This run uses the ASAP7 PDK with modified .lib files. The gates' delay, capacitance and power values were changed, so the results differ from those of the original ASAP7. The other PDK files (.lef, .gds, wire RC) are unchanged.

--- config.mk ---
export PLATFORM = asap7
export DESIGN_NAME = alu4b_input_seq_flat
export DESIGN_NICKNAME = d
export VERILOG_FILES = /design/src/rtl/alu4b_input_seq_pkg.sv /design/src/rtl/alu4b_input_seq_if.sv /design/src/rtl/alu4b_input_seq_btn_debounce.sv /design/src/rtl/alu4b_input_seq.sv /design/src/flat_wrapper.sv
export SDC_FILE = /design/constraint.sdc
export NUM_CORES = 1
export LEC_CHECK = 0
export BC_NLDM_LIB_FILES = /design/modified/asap7sc7p5t_AO_RVT_FF_nldm_211120.lib /design/modified/asap7sc7p5t_INVBUF_RVT_FF_nldm_220122.lib /design/modified/asap7sc7p5t_OA_RVT_FF_nldm_211120.lib /design/modified/asap7sc7p5t_SIMPLE_RVT_FF_nldm_211120.lib /design/modified/asap7sc7p5t_SEQ_RVT_FF_nldm_220123.lib
export BUFFER_PORTS_ARGS = -buffer_cell BUFx2_ASAP7_75t_R
export CAP_MARGIN = 20
export CORE_ASPECT_RATIO = 0.6
export CORE_MARGIN = 3
export CORE_UTILIZATION = 30
export CORNER = BC
export DETAILED_ROUTE_END_ITERATION = 7
export PLACE_DENSITY = 0.5
export SYNTH_ARGS = -nofsm -noshare
export SYNTH_HDL_FRONTEND = slang
export SYNTH_HIERARCHICAL = 1
export SYNTH_MINIMUM_KEEP_SIZE = 0
export SYNTH_SLANG_ARGS = --single-unit
--- constraint.sdc ---
# times in ps, capacitances in fF
create_clock -name clk -period 292 [get_ports clk]
set_input_delay 58.4 -clock clk [delete_from_list [all_inputs] [get_ports clk]]
set_output_delay 58.4 -clock clk [all_outputs]
set_load 5 [all_outputs]
--- src/rtl/alu4b_input_seq_pkg.sv ---
// alu4b_input_seq_pkg: shared state codes, opcodes and defaults for the alu4b entry sequencer
package alu4b_input_seq_pkg;
  typedef enum logic [1:0] {LOAD_A = 2'b00, LOAD_B = 2'b01, LOAD_OP = 2'b10, SHOW = 2'b11} state_t;
  typedef enum logic [1:0] {OP_SOM = 2'b00, OP_SUB = 2'b01, OP_AND = 2'b10, OP_OR = 2'b11} op_t;
  localparam int DEBOUNCE_DEFAULT = 4;
endpackage

--- src/rtl/alu4b_input_seq_if.sv ---
// alu4b_input_seq_if: board-side inputs and alu4b-side outputs of the entry sequencer
interface alu4b_input_seq_if;
  import alu4b_input_seq_pkg::*;
  logic [3:0] sw;
  logic btn;
  logic clr;
  logic [3:0] a;
  logic [3:0] b;
  logic s0;
  logic s1;
  logic valid;
  state_t state;
  modport master (output sw, btn, clr, input a, b, s0, s1, valid, state);
  modport slave (input sw, btn, clr, output a, b, s0, s1, valid, state);
endinterface

--- src/rtl/alu4b_input_seq_btn_debounce.sv ---
// alu4b_input_seq_btn_debounce: synchronizes and debounces the push button, emits one press pulse per accepted rise
module alu4b_input_seq_btn_debounce #(
  parameter int DEBOUNCE_CYCLES = 4
) (
  input  logic clk,
  input  logic rst_n,
  input  logic btn,
  output logic press
);
  localparam int CNT_W = $clog2(DEBOUNCE_CYCLES);
  localparam logic [CNT_W-1:0] LAST = CNT_W'(DEBOUNCE_CYCLES - 1);
  logic btn_m, btn_s, deb;
  logic [CNT_W-1:0] cnt;
  // press is raised on the same edge deb rises so the FSM acts one edge later
  always_ff @(posedge clk or negedge rst_n) begin
    if (!rst_n) begin
      btn_m <= 1'b0;
      btn_s <= 1'b0;
      deb   <= 1'b0;
      cnt   <= '0;
      press <= 1'b0;
    end else begin
      btn_m <= btn;
      btn_s <= btn_m;
      press <= 1'b0;
      if (btn_s == deb) cnt <= '0;
      else if (cnt == LAST) begin
        deb   <= btn_s;
        cnt   <= '0;
        press <= btn_s;
      end else cnt <= cnt + 1'b1;
    end
  end
endmodule

--- src/rtl/alu4b_input_seq.sv ---
// alu4b_input_seq: loads A, B and opcode from slide switches one press at a time and flags valid when complete
module alu4b_input_seq
  import alu4b_input_seq_pkg::*;
#(
  parameter int DEBOUNCE_CYCLES = DEBOUNCE_DEFAULT
) (
  input  logic clk,
  input  logic rst_n,
  alu4b_input_seq_if.slave bus
);
  logic [3:0] sw_m, sw_s, a, b;
  logic clr_m, clr_s, press, s0, s1, valid;
  state_t st;
  alu4b_input_seq_btn_debounce #(.DEBOUNCE_CYCLES(DEBOUNCE_CYCLES)) u_deb (
    .clk   (clk),
    .rst_n (rst_n),
    .btn   (bus.btn),
    .press (press)
  );
  // states advance in encoding order LOAD_A..SHOW then wrap; clr wins over press
  always_ff @(posedge clk or negedge rst_n) begin
    if (!rst_n) begin
      sw_m  <= '0;
      sw_s  <= '0;
      clr_m <= 1'b0;
      clr_s <= 1'b0;
      a     <= '0;
      b     <= '0;
      s0    <= 1'b0;
      s1    <= 1'b0;
      valid <= 1'b0;
      st    <= LOAD_A;
    end else begin
      sw_m  <= bus.sw;
      sw_s  <= sw_m;
      clr_m <= bus.clr;
      clr_s <= clr_m;
      if (clr_s) begin
        st    <= LOAD_A;
        valid <= 1'b0;
      end else if (press) begin
        if (st == LOAD_A) a <= sw_s;
        if (st == LOAD_B) b <= sw_s;
        if (st == LOAD_OP) {s1, s0} <= sw_s[1:0];
        st    <= state_t'(st + 2'd1);
        valid <= st == LOAD_OP;
      end
    end
  end
  assign bus.a     = a;
  assign bus.b     = b;
  assign bus.s0    = s0;
  assign bus.s1    = s1;
  assign bus.valid = valid;
  assign bus.state = st;
endmodule
--- src/flat_wrapper.sv ---
// flat-port wrapper written by rule: the top's interface ports become plain ports
module alu4b_input_seq_flat import alu4b_input_seq_pkg::*;
#(
  parameter int DEBOUNCE_CYCLES = DEBOUNCE_DEFAULT
)
  (clk, rst_n, bus_sw, bus_btn, bus_clr, bus_a, bus_b, bus_s0, bus_s1, bus_valid, bus_state);
  alu4b_input_seq_if bus_i ();
  input  logic clk;
  input  logic rst_n;
  input wire logic [$bits(bus_i.sw)-1:0] bus_sw;
  input wire logic [$bits(bus_i.btn)-1:0] bus_btn;
  input wire logic [$bits(bus_i.clr)-1:0] bus_clr;
  output wire logic [$bits(bus_i.a)-1:0] bus_a;
  output wire logic [$bits(bus_i.b)-1:0] bus_b;
  output wire logic [$bits(bus_i.s0)-1:0] bus_s0;
  output wire logic [$bits(bus_i.s1)-1:0] bus_s1;
  output wire logic [$bits(bus_i.valid)-1:0] bus_valid;
  output wire logic [$bits(bus_i.state)-1:0] bus_state;
  assign bus_i.sw = bus_sw;
  assign bus_i.btn = bus_btn;
  assign bus_i.clr = bus_clr;
  assign bus_a = bus_i.a;
  assign bus_b = bus_i.b;
  assign bus_s0 = bus_i.s0;
  assign bus_s1 = bus_i.s1;
  assign bus_valid = bus_i.valid;
  assign bus_state = bus_i.state;
  alu4b_input_seq #(.DEBOUNCE_CYCLES(DEBOUNCE_CYCLES)) u_core (.clk(clk), .rst_n(rst_n), .bus(bus_i));
endmodule
--- asap7_excerpts/config.mk ---
# Excerpt of asap7/config.mk
# The design's config.mk overrides what is set with ?=.
export DONT_USE_CELLS          = *x1p*_ASAP7* *xp*_ASAP7*
export DONT_USE_CELLS          += SDF* ICG*
export MIN_ROUTING_LAYER       ?= M2
export MIN_CLK_ROUTING_LAYER   ?= M4
export MAX_ROUTING_LAYER       ?= M7
--- asap7_excerpts/tech.lef ---
# Excerpt of asap7/lef/asap7_tech_1x_201209.lef
LAYER M1
  TYPE ROUTING ;
  DIRECTION VERTICAL ;
  PITCH 0.036 ;
  WIDTH 0.018 ;
END M1
LAYER M2
  TYPE ROUTING ;
  DIRECTION HORIZONTAL ;
  WIDTH 0.018 ;
  PITCH 0.045 0.036 ;
END M2
LAYER M3
  TYPE ROUTING ;
  DIRECTION VERTICAL ;
  PITCH 0.036 ;
  WIDTH 0.018 ;
END M3
LAYER M4
  TYPE ROUTING ;
  DIRECTION HORIZONTAL ;
  PITCH 0.048 ;
  WIDTH 0.024 ;
END M4
LAYER M5
  TYPE ROUTING ;
  DIRECTION VERTICAL ;
  PITCH 0.048 ;
  WIDTH 0.024 ;
END M5
LAYER M6
  TYPE ROUTING ;
  DIRECTION HORIZONTAL ;
  PITCH 0.064 ;
  WIDTH 0.032 ;
END M6
LAYER M7
  TYPE ROUTING ;
  DIRECTION VERTICAL ;
  PITCH 0.064 ;
  WIDTH 0.032 ;
  TYPE ROUTING ;
  DIRECTION VERTICAL ;
END M7
# Excerpt of asap7/lef/asap7sc7p5t_28_R_1x_220121a.lef
SITE asap7sc7p5t
  CLASS CORE ;
  SIZE 0.054 BY 0.270 ;
END asap7sc7p5t
--- asap7_excerpts/setRC.tcl ---
# Excerpt of asap7/setRC.tcl
# kohm/um and fF/um, for estimates until the routed wires are extracted.
set_layer_rc -layer M2 -resistance 4.62311E-02 -capacitance 1.84542E-01
set_layer_rc -layer M3 -resistance 3.63251E-02 -capacitance 1.53955E-01
set_layer_rc -layer M4 -resistance 2.03083E-02 -capacitance 1.89434E-01
set_layer_rc -layer M5 -resistance 1.93005E-02 -capacitance 1.71593E-01
set_layer_rc -layer M6 -resistance 1.18619E-02 -capacitance 1.76146E-01
set_layer_rc -layer M7 -resistance 1.25311E-02 -capacitance 1.47030E-01
set_wire_rc -signal -resistance 3.23151E-02 -capacitance 1.73323E-01
set_wire_rc -clock -resistance 5.13971E-02 -capacitance 1.44549E-01
--- asap7_excerpts/modified/cells.lib ---
/* modified .lib: these are not the original PDK's values */
/* Excerpt of the modified library that the flow read. Cells: for some kinds of gate, the type with
   the most total area after synthesis of the first run. Some cells of the worst setup path after
   synthesis of the first run are included. Delay tables are given for some arcs of that path, cut
   to the rows and columns near its slews and loads. The other tables are samples, cut to their
   first index points. All files have the units and conditions of the first. Everything else is left
   out. */
/* /design/modified/asap7sc7p5t_AO_RVT_FF_nldm_211120.lib (modified) */
library (asap7sc7p5t_AO_RVT_FF_nldm_211120) {
  delay_model : table_lookup;
  capacitive_load_unit (1,ff);
  leakage_power_unit : "1pW";
  time_unit : "1ps";
  voltage_unit : "1V";
  input_threshold_pct_fall : 50;
  input_threshold_pct_rise : 50;
  nom_voltage : 0.77;
  output_threshold_pct_fall : 50;
  output_threshold_pct_rise : 50;
  slew_lower_threshold_pct_fall : 10;
  slew_lower_threshold_pct_rise : 10;
  slew_upper_threshold_pct_fall : 90;
  slew_upper_threshold_pct_rise : 90;
  lu_table_template (delay_template_7x7_x1) {
    variable_1 : input_net_transition;
    variable_2 : total_output_net_capacitance;
  }
  power_lut_template (power_template_7x7_x1) {
    variable_1 : input_transition_time;
    variable_2 : total_output_net_capacitance;
  }
  cell (AOI21x1_ASAP7_75t_R) {
    area : 0.11664;
    leakage_power () {
      value : 49.2835;
    }
    pin (Y) {
      direction : output;
      function : "(!A1 * !B) + (!A2 * !B)";
      timing () {
        related_pin : "A2";
        timing_sense : negative_unate;
        timing_type : combinational;
        cell_rise (delay_template_7x7_x1) {
          index_1 ("20, 40, 80");
          index_2 ("0.36, 0.72");
          values ( \
            "12.4013, 13.9715", \
            "15.5145, 17.4067", \
            "20.0849, 22.443" \
          );
        }
      }
      internal_power () {
        related_pin : "B";
        when : "(!A1 * !A2)";
        rise_power (power_template_7x7_x1) {
          index_1 ("5, 10");
          index_2 ("0.36, 0.72");
          values ( \
            "0.311808, 0.316399", \
            "0.306561, 0.309108" \
          );
        }
      }
    }
    pin (A1) {
      direction : input;
      capacitance : 1.01663;
    }
    pin (A2) {
      direction : input;
      capacitance : 0.893611;
    }
    pin (B) {
      direction : input;
      capacitance : 1.01813;
    }
  }
}
/* /design/modified/asap7sc7p5t_INVBUF_RVT_FF_nldm_220122.lib (modified) */
library (asap7sc7p5t_INVBUF_RVT_FF_nldm_211120) {
  lu_table_template (delay_template_7x7_x1) {
    variable_1 : input_net_transition;
    variable_2 : total_output_net_capacitance;
  }
  cell (BUFx6f_ASAP7_75t_R) {
    area : 0.1458;
    leakage_power () {
      value : 153.949;
    }
    pin (Y) {
      direction : output;
      function : "A";
      timing () {
        related_pin : "A";
        timing_sense : positive_unate;
        timing_type : combinational;
        cell_rise (delay_template_7x7_x1) {
          index_1 ("5, 10");
          index_2 ("2.88, 5.76, 11.52");
          values ( \
            "12.9683, 14.9388, 18.3463", \
            "14.796, 16.7565, 20.1345" \
          );
        }
      }
    }
    pin (A) {
      direction : input;
      capacitance : 1.3065;
    }
  }
  cell (INVx1_ASAP7_75t_R) {
    area : 0.04374;
    leakage_power () {
      value : 16.6343;
    }
    pin (Y) {
      direction : output;
      function : "!A";
      timing () {
        related_pin : "A";
        timing_sense : negative_unate;
        timing_type : combinational;
        cell_rise (delay_template_7x7_x1) {
          index_1 ("10, 20");
          index_2 ("2.88, 5.76, 11.52");
          values ( \
            "15.2317, 24.4272, 42.6761", \
            "19.4499, 28.6503, 46.8412" \
          );
        }
        cell_fall (delay_template_7x7_x1) {
          index_1 ("20, 40");
          index_2 ("1.44, 2.88");
          values ( \
            "12.2938, 17.3743", \
            "15.7502, 22.6201" \
          );
        }
      }
    }
    pin (A) {
      direction : input;
      capacitance : 0.540136;
    }
  }
}
/* /design/modified/asap7sc7p5t_OA_RVT_FF_nldm_211120.lib (modified) */
library (asap7sc7p5t_OA_RVT_FF_nldm_211120) {
  lu_table_template (delay_template_7x7_x1) {
    variable_1 : input_net_transition;
    variable_2 : total_output_net_capacitance;
  }
  cell (OA211x2_ASAP7_75t_R) {
    area : 0.11664;
    leakage_power () {
      value : 50.5402;
    }
    pin (Y) {
      direction : output;
      function : "(A1 * B * C) + (A2 * B * C)";
      timing () {
        related_pin : "A1";
        timing_sense : positive_unate;
        timing_type : combinational;
        cell_rise (delay_template_7x7_x1) {
          index_1 ("5, 10, 20");
          index_2 ("1.44, 2.88, 5.76");
          values ( \
            "28.2641, 32.4755, 39.4311", \
            "30.3369, 34.4085, 41.3976", \
            "34.3277, 38.4982, 45.4609" \
          );
        }
      }
    }
    pin (A1) {
      direction : input;
      capacitance : 0.492461;
    }
    pin (A2) {
      direction : input;
      capacitance : 0.519081;
    }
    pin (B) {
      direction : input;
      capacitance : 0.397685;
    }
    pin (C) {
      direction : input;
      capacitance : 0.407008;
    }
  }
}
/* /design/modified/asap7sc7p5t_SIMPLE_RVT_FF_nldm_211120.lib (modified) */
library (asap7sc7p5t_SIMPLE_RVT_FF_nldm_250407) {
  lu_table_template (delay_template_7x7) {
    variable_1 : input_net_transition;
    variable_2 : total_output_net_capacitance;
  }
  power_lut_template (power_template_7x7) {
    variable_1 : input_transition_time;
    variable_2 : total_output_net_capacitance;
  }
  cell (AND3x1_ASAP7_75t_R) {
    area : 0.08748;
    cell_leakage_power : 36.1101;
    leakage_power () {
      value : 36.1101;
    }
    pin (Y) {
      direction : output;
      function : "(A * B * C)";
      timing () {
        related_pin : "A";
        timing_sense : positive_unate;
        timing_type : combinational;
        cell_rise (delay_template_7x7) {
          index_1 ("5, 10, 20");
          index_2 ("0.72, 1.44");
          values ( \
            "20.043, 23.3005", \
            "21.6409, 24.8803", \
            "24.8082, 28.0646" \
          );
        }
      }
      internal_power () {
        related_pin : "C";
        rise_power (power_template_7x7) {
          index_1 ("5, 10");
          index_2 ("0.72, 1.44");
          values ( \
            "0.282457, 0.290128", \
            "0.274129, 0.281717" \
          );
        }
      }
    }
    pin (A) {
      direction : input;
      capacitance : 0.601056;
    }
    pin (B) {
      direction : input;
      capacitance : 0.563451;
    }
    pin (C) {
      direction : input;
      capacitance : 0.593784;
    }
  }
  cell (NAND2x1_ASAP7_75t_R) {
    area : 0.08748;
    cell_leakage_power : 29.2091;
    leakage_power () {
      value : 29.2091;
    }
    pin (Y) {
      direction : output;
      function : "(!A) + (!B)";
      timing () {
        related_pin : "A";
        timing_sense : negative_unate;
        timing_type : combinational;
        cell_rise (delay_template_7x7) {
          index_1 ("5, 10, 20");
          index_2 ("0.72, 1.44, 2.88");
          values ( \
            "10.4692, 13.1722, 18.4266", \
            "12.6819, 15.4011, 20.6912", \
            "16.5973, 19.8327, 25.3314" \
          );
        }
      }
    }
    pin (A) {
      direction : input;
      capacitance : 1.03582;
    }
    pin (B) {
      direction : input;
      capacitance : 1.03733;
    }
  }
  cell (NOR2x1_ASAP7_75t_R) {
    area : 0.08748;
    cell_leakage_power : 22.9365;
    leakage_power () {
      value : 22.9365;
    }
    pin (Y) {
      direction : output;
      function : "(!A * !B)";
      timing () {
        related_pin : "A";
        timing_sense : negative_unate;
        timing_type : combinational;
        cell_rise (delay_template_7x7) {
          index_1 ("5, 10, 20");
          index_2 ("0.72, 1.44");
          values ( \
            "10.4339, 13.3389", \
            "12.3081, 15.3058", \
            "14.7226, 18.2967" \
          );
        }
      }
    }
    pin (A) {
      direction : input;
      capacitance : 0.773502;
    }
    pin (B) {
      direction : input;
      capacitance : 0.783975;
    }
  }
  cell (OR4x1_ASAP7_75t_R) {
    area : 0.10206;
    cell_leakage_power : 36.8767;
    leakage_power () {
      value : 36.8767;
    }
    pin (Y) {
      direction : output;
      function : "(A) + (B) + (C) + (D)";
      timing () {
        related_pin : "B";
        timing_sense : positive_unate;
        timing_type : combinational;
        cell_fall (delay_template_7x7) {
          index_1 ("5, 10, 20");
          index_2 ("1.44, 2.88");
          values ( \
            "48.9819, 57.6332", \
            "50.7128, 59.3626", \
            "54.6379, 63.2918" \
          );
        }
      }
    }
    pin (A) {
      direction : input;
      capacitance : 0.558391;
    }
    pin (B) {
      direction : input;
      capacitance : 0.521598;
    }
    pin (C) {
      direction : input;
      capacitance : 0.520484;
    }
    pin (D) {
      direction : input;
      capacitance : 0.535877;
    }
  }
  cell (TIEHIx1_ASAP7_75t_R) {
    area : 0.04374;
    cell_leakage_power : 0.389181;
    leakage_power () {
      value : 0.389181;
    }
    pin (H) {
      direction : output;
      function : "1";
    }
  }
  cell (XOR2x1_ASAP7_75t_R) {
    area : 0.17496;
    cell_leakage_power : 105.167;
    leakage_power () {
      value : 105.167;
    }
    pin (Y) {
      direction : output;
      function : "(A * !B) + (!A * B)";
      timing () {
        related_pin : "A";
        timing_sense : non_unate;
        timing_type : combinational;
        cell_rise (delay_template_7x7) {
          index_1 ("5, 10, 20");
          index_2 ("0.72, 1.44");
          values ( \
            "11.4384, 14.2146", \
            "13.0317, 15.8205", \
            "15.4946, 18.718" \
          );
        }
      }
    }
    pin (A) {
      direction : input;
      capacitance : 1.80248;
    }
    pin (B) {
      direction : input;
      capacitance : 1.79874;
    }
  }
}
/* /design/modified/asap7sc7p5t_SEQ_RVT_FF_nldm_220123.lib (modified) */
library (asap7sc7p5t_SEQ_RVT_FF_nldm_220123) {
  lu_table_template (delay_template_7x7) {
    variable_1 : input_net_transition;
    variable_2 : total_output_net_capacitance;
  }
  power_lut_template (passive_power_template_7x1) {
    variable_1 : input_transition_time;
  }
  cell (DFFASRHQNx1_ASAP7_75t_R) {
    area : 0.37908;
    leakage_power () {
      value : 116.309;
    }
    pin (QN) {
      direction : output;
      function : "IQN";
      timing () {
        related_pin : "CLK";
        timing_sense : non_unate;
        timing_type : rising_edge;
        cell_fall (delay_template_7x7) {
          index_1 ("5, 10");
          index_2 ("0.72, 1.44");
          values ( \
            "48.94, 54.1905", \
            "50.9932, 56.2504" \
          );
        }
      }
    }
    pin (CLK) {
      direction : input;
      capacitance : 0.513215;
      internal_power () {
        when : "(!D * !RESETN * !SETN * !QN)";
        rise_power (passive_power_template_7x1) {
          index_1 ("5, 10, 20");
          values ( \
            "0.264255, 0.260431, 0.256728" \
          );
        }
      }
    }
    pin (D) {
      direction : input;
      capacitance : 0.635898;
    }
    pin (RESETN) {
      direction : input;
      capacitance : 0.818967;
    }
    pin (SETN) {
      direction : input;
      capacitance : 1.18775;
    }
    ff (IQN,IQNN) {
      clear : "!SETN";
      clocked_on : "CLK";
      next_state : "!D";
      preset : "!RESETN";
    }
  }
}
# results with the modified .lib
After elaboration in Yosys (flattened, before gate mapping)
Cells that the tools add are included.

Flip-flop bits (word level): 29. Input bits: 8. Word-level logic and storage cells: 37.

Add/sub/neg operators: 2. Equal/unequal tests: 4. Multiplexer cells: 8. Bitwise operators: 2. Reduce and logical (&&, ||, !) cells: 6.

Operators with widths (count): AND reduction 3 bit (3); 2-to-1 mux 2 bit (4); adder 2 x 1 -> 2 bit (second input constant) (2); equality test 2 bit (second input constant) (2); 2-to-1 mux 1 bit (4); equality test 2 x 1 -> 1 bit (second input constant) (1); logical NOT 2 bit (1); inverter 1 bit (2); AND reduction 2 bit (1); nonzero test 2 bit (1); equality test 1 bit (1).

Logic depth before layout (Yosys ltp)
Gate-level depths: netlist of the first run.

Word-level depth: 3. Depth in mapped cells: 5. Gate-level depth less buffers: 4.

Hierarchy
The synthesis of the first run kept the hierarchy.

Modules (own cells, without submodules): alu4b_input_seq (times used 1, cells an instance 77, area each 13.107 µm², sequential area each 8.719 µm²); alu4b_input_seq_btn_debounce (times used 1, cells an instance 18, area each 3.368 µm², sequential area each 2.274 µm²).

Least setup slack after synthesis of the first run
OpenSTA, ideal clock, no wires.

Path kind: reg-to-reg. Start point: register u_core.u_deb.press. End point: register u_core.s0 (netlist: u_core/bus.s0). Data arrival time: 155.0 ps. Required time: 271.1 ps. Setup slack: 116.1 ps. Stages on the path, launching flop included: 5. Path buffers: 0. Period minus slack after synthesis: 175.9 ps. Cell sequence: DFFASRHQNx1 -> INVx1 -> INVx1 -> OR4x1 -> AOI21x1.

Cells in the longest elaborated chain, start to end: 1.

RTL lines: from (decl) (line alu4b_input_seq_btn_debounce.sv:8) `output logic press`; from (signal assigned) (line alu4b_input_seq_btn_debounce.sv:30) `press <= btn_s;`; AND reduction 3 bit (no source line); to (signal assigned) (line alu4b_input_seq.sv:44) `if (st == LOAD_OP) {s1, s0} <= sw_s[1:0];`; to (decl) (line alu4b_input_seq.sv:12) `logic clr_m, clr_s, press, s0, s1, valid;`.

Every way passes these cells. A chain may end at the register's enable or synchronous reset.

Final worst setup path of the first run
Start point: register u_core.st[0] (netlist: u_core/bus.state[0]). End point: output port bus_state[0].

RTL lines: from (decl) (line alu4b_input_seq.sv:13) `state_t st;`; from (signal assigned) (line alu4b_input_seq.sv:45) `st <= state_t'(st + 2'd1);`; to (decl) (line flat_wrapper.sv:18) `output wire logic [$bits(bus_i.state)-1:0] bus_state;`.

No word-level cell between the ends.

Cells and area after synthesis of the first run, for the excerpt's cell types
Instances and area: DFFASRHQNx1 (count 29, total area 10.993 µm²); AOI21x1 (count 11, total area 1.283 µm²); AND3x1 (count 11, total area 0.962 µm²); INVx1 (count 21, total area 0.919 µm²); XOR2x1 (count 2, total area 0.350 µm²); NAND2x1 (count 2, total area 0.175 µm²); BUFx6f (count 1, total area 0.146 µm²); OA211x2 (count 1, total area 0.117 µm²); OR4x1 (count 1, total area 0.102 µm²); NOR2x1 (count 1, total area 0.087 µm²); TIEHIx1 (count 2, total area 0.087 µm²); other types (9) (count 13, total area 1.254 µm²); all cells (count 95, total area 16.475 µm²).

Slew, load and delay along the worst setup path after synthesis of the first run
OpenSTA, ideal clock, no wires.

Path kind: reg-to-reg. Clock arrival at the launching flip-flop: 0.0 ps.

Arcs: DFFASRHQNx1 (timing arc CLK->QN, transitions rise->fall, slew at the input 0.0 ps, output load 0.54 fF, cell delay 45.6 ps); INVx1 (timing arc A->Y, transitions fall->rise, slew at the input 17.7 ps, output load 4.23 fF, cell delay 22.8 ps); INVx1 (timing arc A->Y, transitions rise->fall, slew at the input 34.2 ps, output load 1.56 fF, cell delay 15.3 ps); OR4x1 (timing arc B->Y, transitions fall->fall, slew at the input 18.8 ps, output load 1.79 fF, cell delay 56.2 ps); AOI21x1 (timing arc A2->Y, transitions fall->rise, slew at the input 29.1 ps, output load 0.64 fF, cell delay 15.1 ps).

Data arrival time: 155.0 ps. Required time: 271.1 ps. Setup slack: 116.1 ps.

# results with the modified .lib
==> key figures, run 1 <==
STA
  – Unrepaired setup endpoints after global routing: false
  – Worst Tran Pin Value: 113 ps
  – Worst slew margin: 64.7%
  – Final hold violations: 0
  – FMAX: 4030 MHz
  – Final critical-path setup slack: 43.7 ps
  – Setup_tns: 0 ps
  – Tmin final: 248 ps
  – Clk_skew: 3.16 ps
  – Final period util: 85.0%
  – Final slew viol count: 0
  – Final setup fails: 0

Floorplan
  – Total I/O pin count: 21
  – Core area: 51.3 µm²
  – Row cnt: 20
  – Die H: 11.7 µm
  – Initial Util: 32.1%
  – Die X: 15.6 µm
  – Die area: 183 µm²

Place
  – Post-DP HPWL: 220 µm
  – Placed Area: 20.0 µm²
  – Pre-CTS setup slack: 87.9 ps
  – Gpl congestion: 0.511
  – Port bufs: 20

Power
  – Pwr/cell area: 13400 mW/mm²
  – Maximum vdd drop: 2670 µV
  – Leakage: 4.65 nW

Cells and area
  – Layout Nets: 155
  – Syn-to-layout area delta: 25.0%
  – ANT cells: 0
  – Post-layout instance area: 20.6 µm²
  – Layout cell share with drive strength beyond 1: 23.6%

Global routing
  – First-pass GRT wire length: 443 µm
  – All-layer global routing usage: 2.02%
  – Largest net degree at the start of global routing: 30
  – Number of global-route vias before repair: 885
  – Overflow after GRT: 0

Synthesis
  – Cell taking the most area after synthesis: DFFASRHQNx1
  – Post-synth top area share: 66.7%
  – Most common cell in the netlist: DFFASRHQNx1
  – Top_reg_cell synth: DFFASRHQNx1
  – Async set-reset flop share out of synthesis: 100%
  – Simple-Gate Fraction of Synth Area: 11.6%
  – Ys Warns: 34
  – Post-Synthesis Cells: 95
  – #FFs+latches synth: 29
  – Number of different library cells in the post-synthesis netlist: 20
  – Cell Area, Synth: 16.5 µm²
  – Complex-gate fraction of the synthesized area: 10.2%
  – Seq/Total Area, Yosys: 66.7%
  – Syn avg cell area: 0.173 µm²
  – Largest family of logic cells by synthesized area: simple AND/OR/NAND/NOR gates
  – Post-synthesis adder-cell area fraction: 0%
  – XOR/XNOR Fraction of Synth Area: 3.10%
  – Synth area leaders: DFFASRHQNx1 67%, AOI21x1 7.8%, AND3x1 5.8%
  – Commonest cells post-synth: 29 x DFFASRHQNx1, 21 x INVx1, 11 x AND3x1, 11 x AOI21x1, 3 x AND2x2

Routing
  – Pre-antenna DRT Iters: 2
  – Drt total wl: 284 µm
  – Total number of vias: 948
  – Initial detailed-routing violation count: 32
  – Via density: 5.04
  – Final ANT Viol Nets: 0
  – DR WL/cell: 1.51 µm
  – Drt drc: 0

Setup path
  – Critical path capture point type: output pin
  – Startpoint Class: flop
  – Worst Path Max Fanout: 11
  – WS Path Type: reg -> out
  – Crit path DAT: 190 ps
  – Slowest cell on the critical path: DFFASRHQNx1
  – Critical path, cell by cell: INVx4 > BUFx2
  – CP max stage delay: 94 ps
  – Critical path required time: 234 ps

Hold path
  – Hold/Removal Path Class: in -> reg

Clocking
  – CTS buffer count: 5
  – Worst-path clk slew: 24 ps
  – Post-CTS Setup Inserts: 0
  – Cts repair resizes: 0
  – Clock latency on the worst-skew pair: 43 ps
  – Clk buf depth: 2
  – Num Clock Sinks: 29
  – Hold buffers post-CTS: 0
  – CTS tree: built
  – Root Driver: BUFx2
  – Htree depth: 2

Status
  – Status: finished clean

Flow run
  – Max Cap Violations: 0
-- sequential cells by signal, indices dropped and copies added, names as in the netlist --
signal / flops
u_core/bus.a: 4
u_core/bus.b: 4
u_core/bus.s0: 1
u_core/bus.s1: 1
u_core/bus.state: 2
u_core/bus.valid: 1
u_core/clr_m: 1
u_core/clr_s: 1
u_core/sw_m: 4
u_core/sw_s: 4
u_core/u_deb/btn_m: 1
u_core/u_deb/btn_s: 1
u_core/u_deb/cnt: 2
u_core/u_deb/deb: 1
u_core/u_deb/press: 1
-- worst max-delay path: cells and delay by family (launching register included) --
kind,cells,cell delay [ps]
flip-flops,1,94
buffers and inverters,2,52
-- power by group --
part	switching, mW	internal [mW]
logic	0.0446	0.0292
registers	0.0192	0.111
clock network	0.0520	0.0207
total	0.116	0.161
-- stage by stage --
| stage | util [%] | std cells | hold WS [ps] | power (mW) |
|---|---|---|---|---|
| 3_3_place_gp | 39.1 | 180 | 40.8 | 0.207 |
| 6_report | 40.1 | 188 | 8.50 | 0.276 |
| 4_1_cts | 40.1 | 188 | 6.67 | 0.281 |
| 3_5_place_dp | 39.1 | 180 | 41.0 | 0.208 |
| 5_1_grt | 40.1 | 188 | 4.70 | 0.290 |
| 2_1_floorplan | - | 122 | 35.7 | 0.188 |
-- cell type report --
| class | instances | area, µm² |
|---|---|---|
| Tie cell | 29 | 1.27 |
| Timing Repair Buffer | 20 | 1.46 |
| Clock inverter | 3 | 0.190 |
| Inverter | 23 | 1.06 |
| Fill cell | 271 | 30.7 |
| Multi-Input combinational cell | 39 | 4.10 |
| Sequential cell | 29 | 11.0 |
| Tap cell | 40 | 1.17 |
| Clock buffer | 5 | 0.365 |
-- layout by cell type (no fill, tap or decap) --
cell,synthesis,layout
XNOR2x2,1,1
OR3x1,1,1
BUFx2,0,25
XOR2x1,2,2
OR4x1,1,1
AND3x1,11,11
AND2x2,3,3
AO21x1,2,2
AOI21x1,11,11
INVx1,21,22
INVx2,1,1
AND5x1,2,2
OA21x2,1,1
TIEHIx1,2,29
INVx4,1,1
INVx3,0,2
NAND2x1,2,2
NOR2x1,1,1
DFFASRHQNx1,29,29
OA211x2,1,1
-- per-layer routing --
layer	track usage, %	vias to the layer above	wire (µm)
M7	0	-	0
M6	0	0	0
M5	0.777	0	11
M4	1.84	15	35
M3	3.28	49	119
M2	4.12	520	117
M1	-	364	-
-- final timing paths --
| kind | startpoint | end | slack, ps | cells past startpoint |
|---|---|---|---|---|
| min reg2reg | u_core/sw_m[1] | u_core/sw_s[1] | 39 | 1 |
| max reg2reg | u_core/bus.state[0] | u_core/bus.s0 | 82 | 3 |
| min | bus_sw[2] | u_core/sw_m[2] | 8 | 1 |
| max in group asynchronous | rst_n | u_core/bus.a[0] | 243 | 1 |
| min in group asynchronous | rst_n | u_core/bus.b[0] | 22 | 1 |
| max | u_core/bus.state[0] | bus_state[0] | 44 | 2 |
-- cells by family after synthesis --
logic type,after synthesis
buf+inv,25
other cells,2
simple gates,21
flops,29
xor+xnor,3
compound gates,15
(Power assumes the default switching activity.)
==> inputs of run 2 (changes only) <==
--- a/config.mk
+++ b/config.mk
@@ -10,10 +10,11 @@
 export CAP_MARGIN = 20
 export CORE_ASPECT_RATIO = 0.6
 export CORE_MARGIN = 3
-export CORE_UTILIZATION = 30
+export CORE_UTILIZATION = 50
 export CORNER = BC
 export DETAILED_ROUTE_END_ITERATION = 7
-export PLACE_DENSITY = 0.5
+export MAX_ROUTING_LAYER = M5
+export PLACE_DENSITY = 0.73
 export SYNTH_ARGS = -nofsm -noshare
 export SYNTH_HDL_FRONTEND = slang
 export SYNTH_HIERARCHICAL = 1
# results with the modified .lib
==> key figures, run 2 (synthesized netlist as in run 1, its figures left out) <==
Power
  – Clock share of power: 25.9% (-0.4 points)
  – Sw frac: 41.7% (-0.16 points)
  – Seq pwr share: 47.2% (+0.2 points)
  – Combinational power share: 26.9% (+0.2 points)
  – Leakage: 4.65 nW (unchanged)
  – Switching power total: 115 µW (-0.93%)
  – Pwr/cell area: 13600 mW/mm² (+1.0%)
  – Maximum vdd drop: 2500 µV (-6.4%)
  – Pint: 160 µW (-0.28%)

STA
  – FMAX: 4010 MHz (-0.43%)
  – Tmin final: 249 ps (+1.08 ps)
  – Final Hold Slack: 8.59 ps (+0.0937 ps)
  – Worst slew margin: 66.6% (+1.9 points)
  – Worst Tran Pin Value: 107 ps (-6.19 ps)
  – Final hold violations: 0 (unchanged)
  – Unrepaired setup endpoints after global routing: false
  – Final slew viol count: 0 (unchanged)
  – Final period util: 85.4% (+0.37 points)
  – Clk_skew: 3.07 ps (-0.0852 ps)
  – Final setup fails: 0 (unchanged)
  – Setup_tns: 0 ps (unchanged)

Setup path
  – Crit path DAT: 191 ps (about the same)
  – Critical path required time: 234 ps (about the same)
  – Critical Path Start: u_core/bus.state[0]
  – R2r endpoint: u_core/bus.s1
  – Startpoint Class: flop
  – R2R depth: 3 (unchanged)
  – Worst R2R Setup Slack: 80 ps (-2 ps)
  – WS Path Type: reg -> out
  – Crit path to: bus_state[0]
  – Reg2Reg Launch Point: u_core/bus.state[0]
  – Critical path capture point type: output pin
  – Worst Path Max Fanout: 11 (unchanged)

Floorplan
  – Row cnt: 15 (-25%)
  – Die H: 10.4 µm (-11%)
  – Initial Util: 55.4% (+23 points)
  – Core area: 29.7 µm² (-42%)
  – Die area: 140 µm² (-23%)
  – Die X: 13.4 µm (-14%)
  – Total I/O pin count: 21 (unchanged)

Cells and area
  – Syn-to-layout area delta: 23.1%
  – Layout Nets: 155 (unchanged)
  – Commonest non-fill, non-tap cells in the layout: 29 x DFFASRHQNx1, 29 x TIEHIx1, 25 x BUFx2
  – Fill count: 170 (-37%)
  – Non-filler cells, final: 177 (-5.9%)
  – ANT cells: 0 (unchanged)
  – Layout cell share with drive strength beyond 1: 23.8% (+0.16 points)
  – Util after Layout: 68.2% (+28 points)

Place
  – Dpl cells: 170 (-5.6%)
  – Gpl congestion: 0.532 (+4.2%)
  – Post-DP HPWL: 212 µm (-3.8%)
  – Port bufs: 20 (unchanged)

Global routing
  – Largest net degree at the start of global routing: 30 (unchanged)
  – Overflow after GRT: 0 (unchanged)
  – All-layer global routing usage: 3.30% (+1.3 points)
  – First-pass GRT wire length: 439 µm (-0.90%)
  – Number of global-route vias before repair: 856 (-3.3%)

Routing
  – Via density: 5.27 (+4.5%)
  – M2 WL: 98 µm (-16%)
  – Total number of vias: 933 (-1.6%)
  – WL M4: 38 µm (+8.6%)
  – Drt total wl: 263 µm (-7.4%)
  – Final ANT Viol Nets: 0 (unchanged)
  – DR WL/cell: 1.49 µm (-1.6%)
  – Drt drc: 0 (unchanged)
  – Pre-antenna DRT Iters: 4 (+2)
  – Initial detailed-routing violation count: 22 (-31%)
  – Routed length on M3: 114 µm (-4.2%)

Clocking
  – Worst-path clk slew: 23 ps (about the same)
  – Root Driver: BUFx2
  – Num Clock Sinks: 29 (unchanged)
  – Cts repair resizes: 0 (unchanged)
  – Hold buffers post-CTS: 0 (unchanged)
  – CTS tree: built
  – Htree depth: 2 (unchanged)
  – CTS buffer count: 5 (unchanged)
  – Clk buf depth: 2 (unchanged)
  – Clock latency on the worst-skew pair: 42 ps (about the same)
  – Post-CTS Setup Inserts: 0 (unchanged)

Hold path
  – Hold/Removal Path Class: in -> reg
  – Hold wc startpoint: bus_sw[3]

Status
  – Status: finished clean

Flow run
  – Max Cap Violations: 0 (unchanged)
-- run 2: cell count changes in the layout (fill, tap and decap cells not counted) --
cell and delta:
INVx3 -1, INVx4 +1, INVx1 -1
-- run 2: how the worst min path moves through the flow --
stage / to / slack [ps] / depth (start not counted)
2_1_floorplan: u_core/bus.a[0] / 36 / 0
3_3_place_gp: u_core/sw_s[3] / 41 / 1
3_5_place_dp: u_core/sw_s[1] / 42 / 1
4_1_cts: u_core/u_deb/btn_m / 7 / 1
5_1_grt: u_core/sw_m[0] / 5 / 1
6_report: u_core/sw_m[3] / 9 / 1
-- run 2: power by group through the flow --
stage	sequential (mW)	combinational, mW	clock, mW
after detailed placement	0.133	0.0748	0
after global placement	0.132	0.0739	0
after global routing	0.131	0.0782	0.0774
final	0.130	0.0738	0.0712
after CTS	0.130	0.0748	0.0724
after floorplan	0.130	0.0577	0
-- run 2: critical path, stage by stage, from the launching register on --
cell and delay, ps:
DFFASRHQNx1 94, INVx4 24, BUFx2 29
-- run 2: layout make-up --
class                   instances  area [µm²]  share of cell area (%)
well taps                      30       0.875                    4.31
multi-input cells              39        4.10                    20.2
tie cells                      29        1.27                    6.25
clock inverters                 2       0.160                   0.791
repair buffers                 20        1.46                    7.19
inverters                      23        1.06                    5.25
clock buffers                   5       0.365                    1.80
flip-flops and latches         29        11.0                    54.2
-- run 2: stage by stage --
step | power, mW | area (µm²) | worst slack (ps)
global route | 0.287 | 20.3 | 34.4
CTS | 0.277 | 20.3 | 41.9
floorplan | 0.188 | 17.7 | 116
finish | 0.275 | 20.3 | 42.6
global placement | 0.206 | 19.8 | 90.7
detailed placement | 0.207 | 19.8 | 86.1
-- run 2: metal layers --
layer  GRT usage (%)  share of wire (%)
M7                 -                  0
M6                 -                  0
M5              1.15                4.2
M4              2.39                 14
M3              4.22                 43
M2              4.86                 37
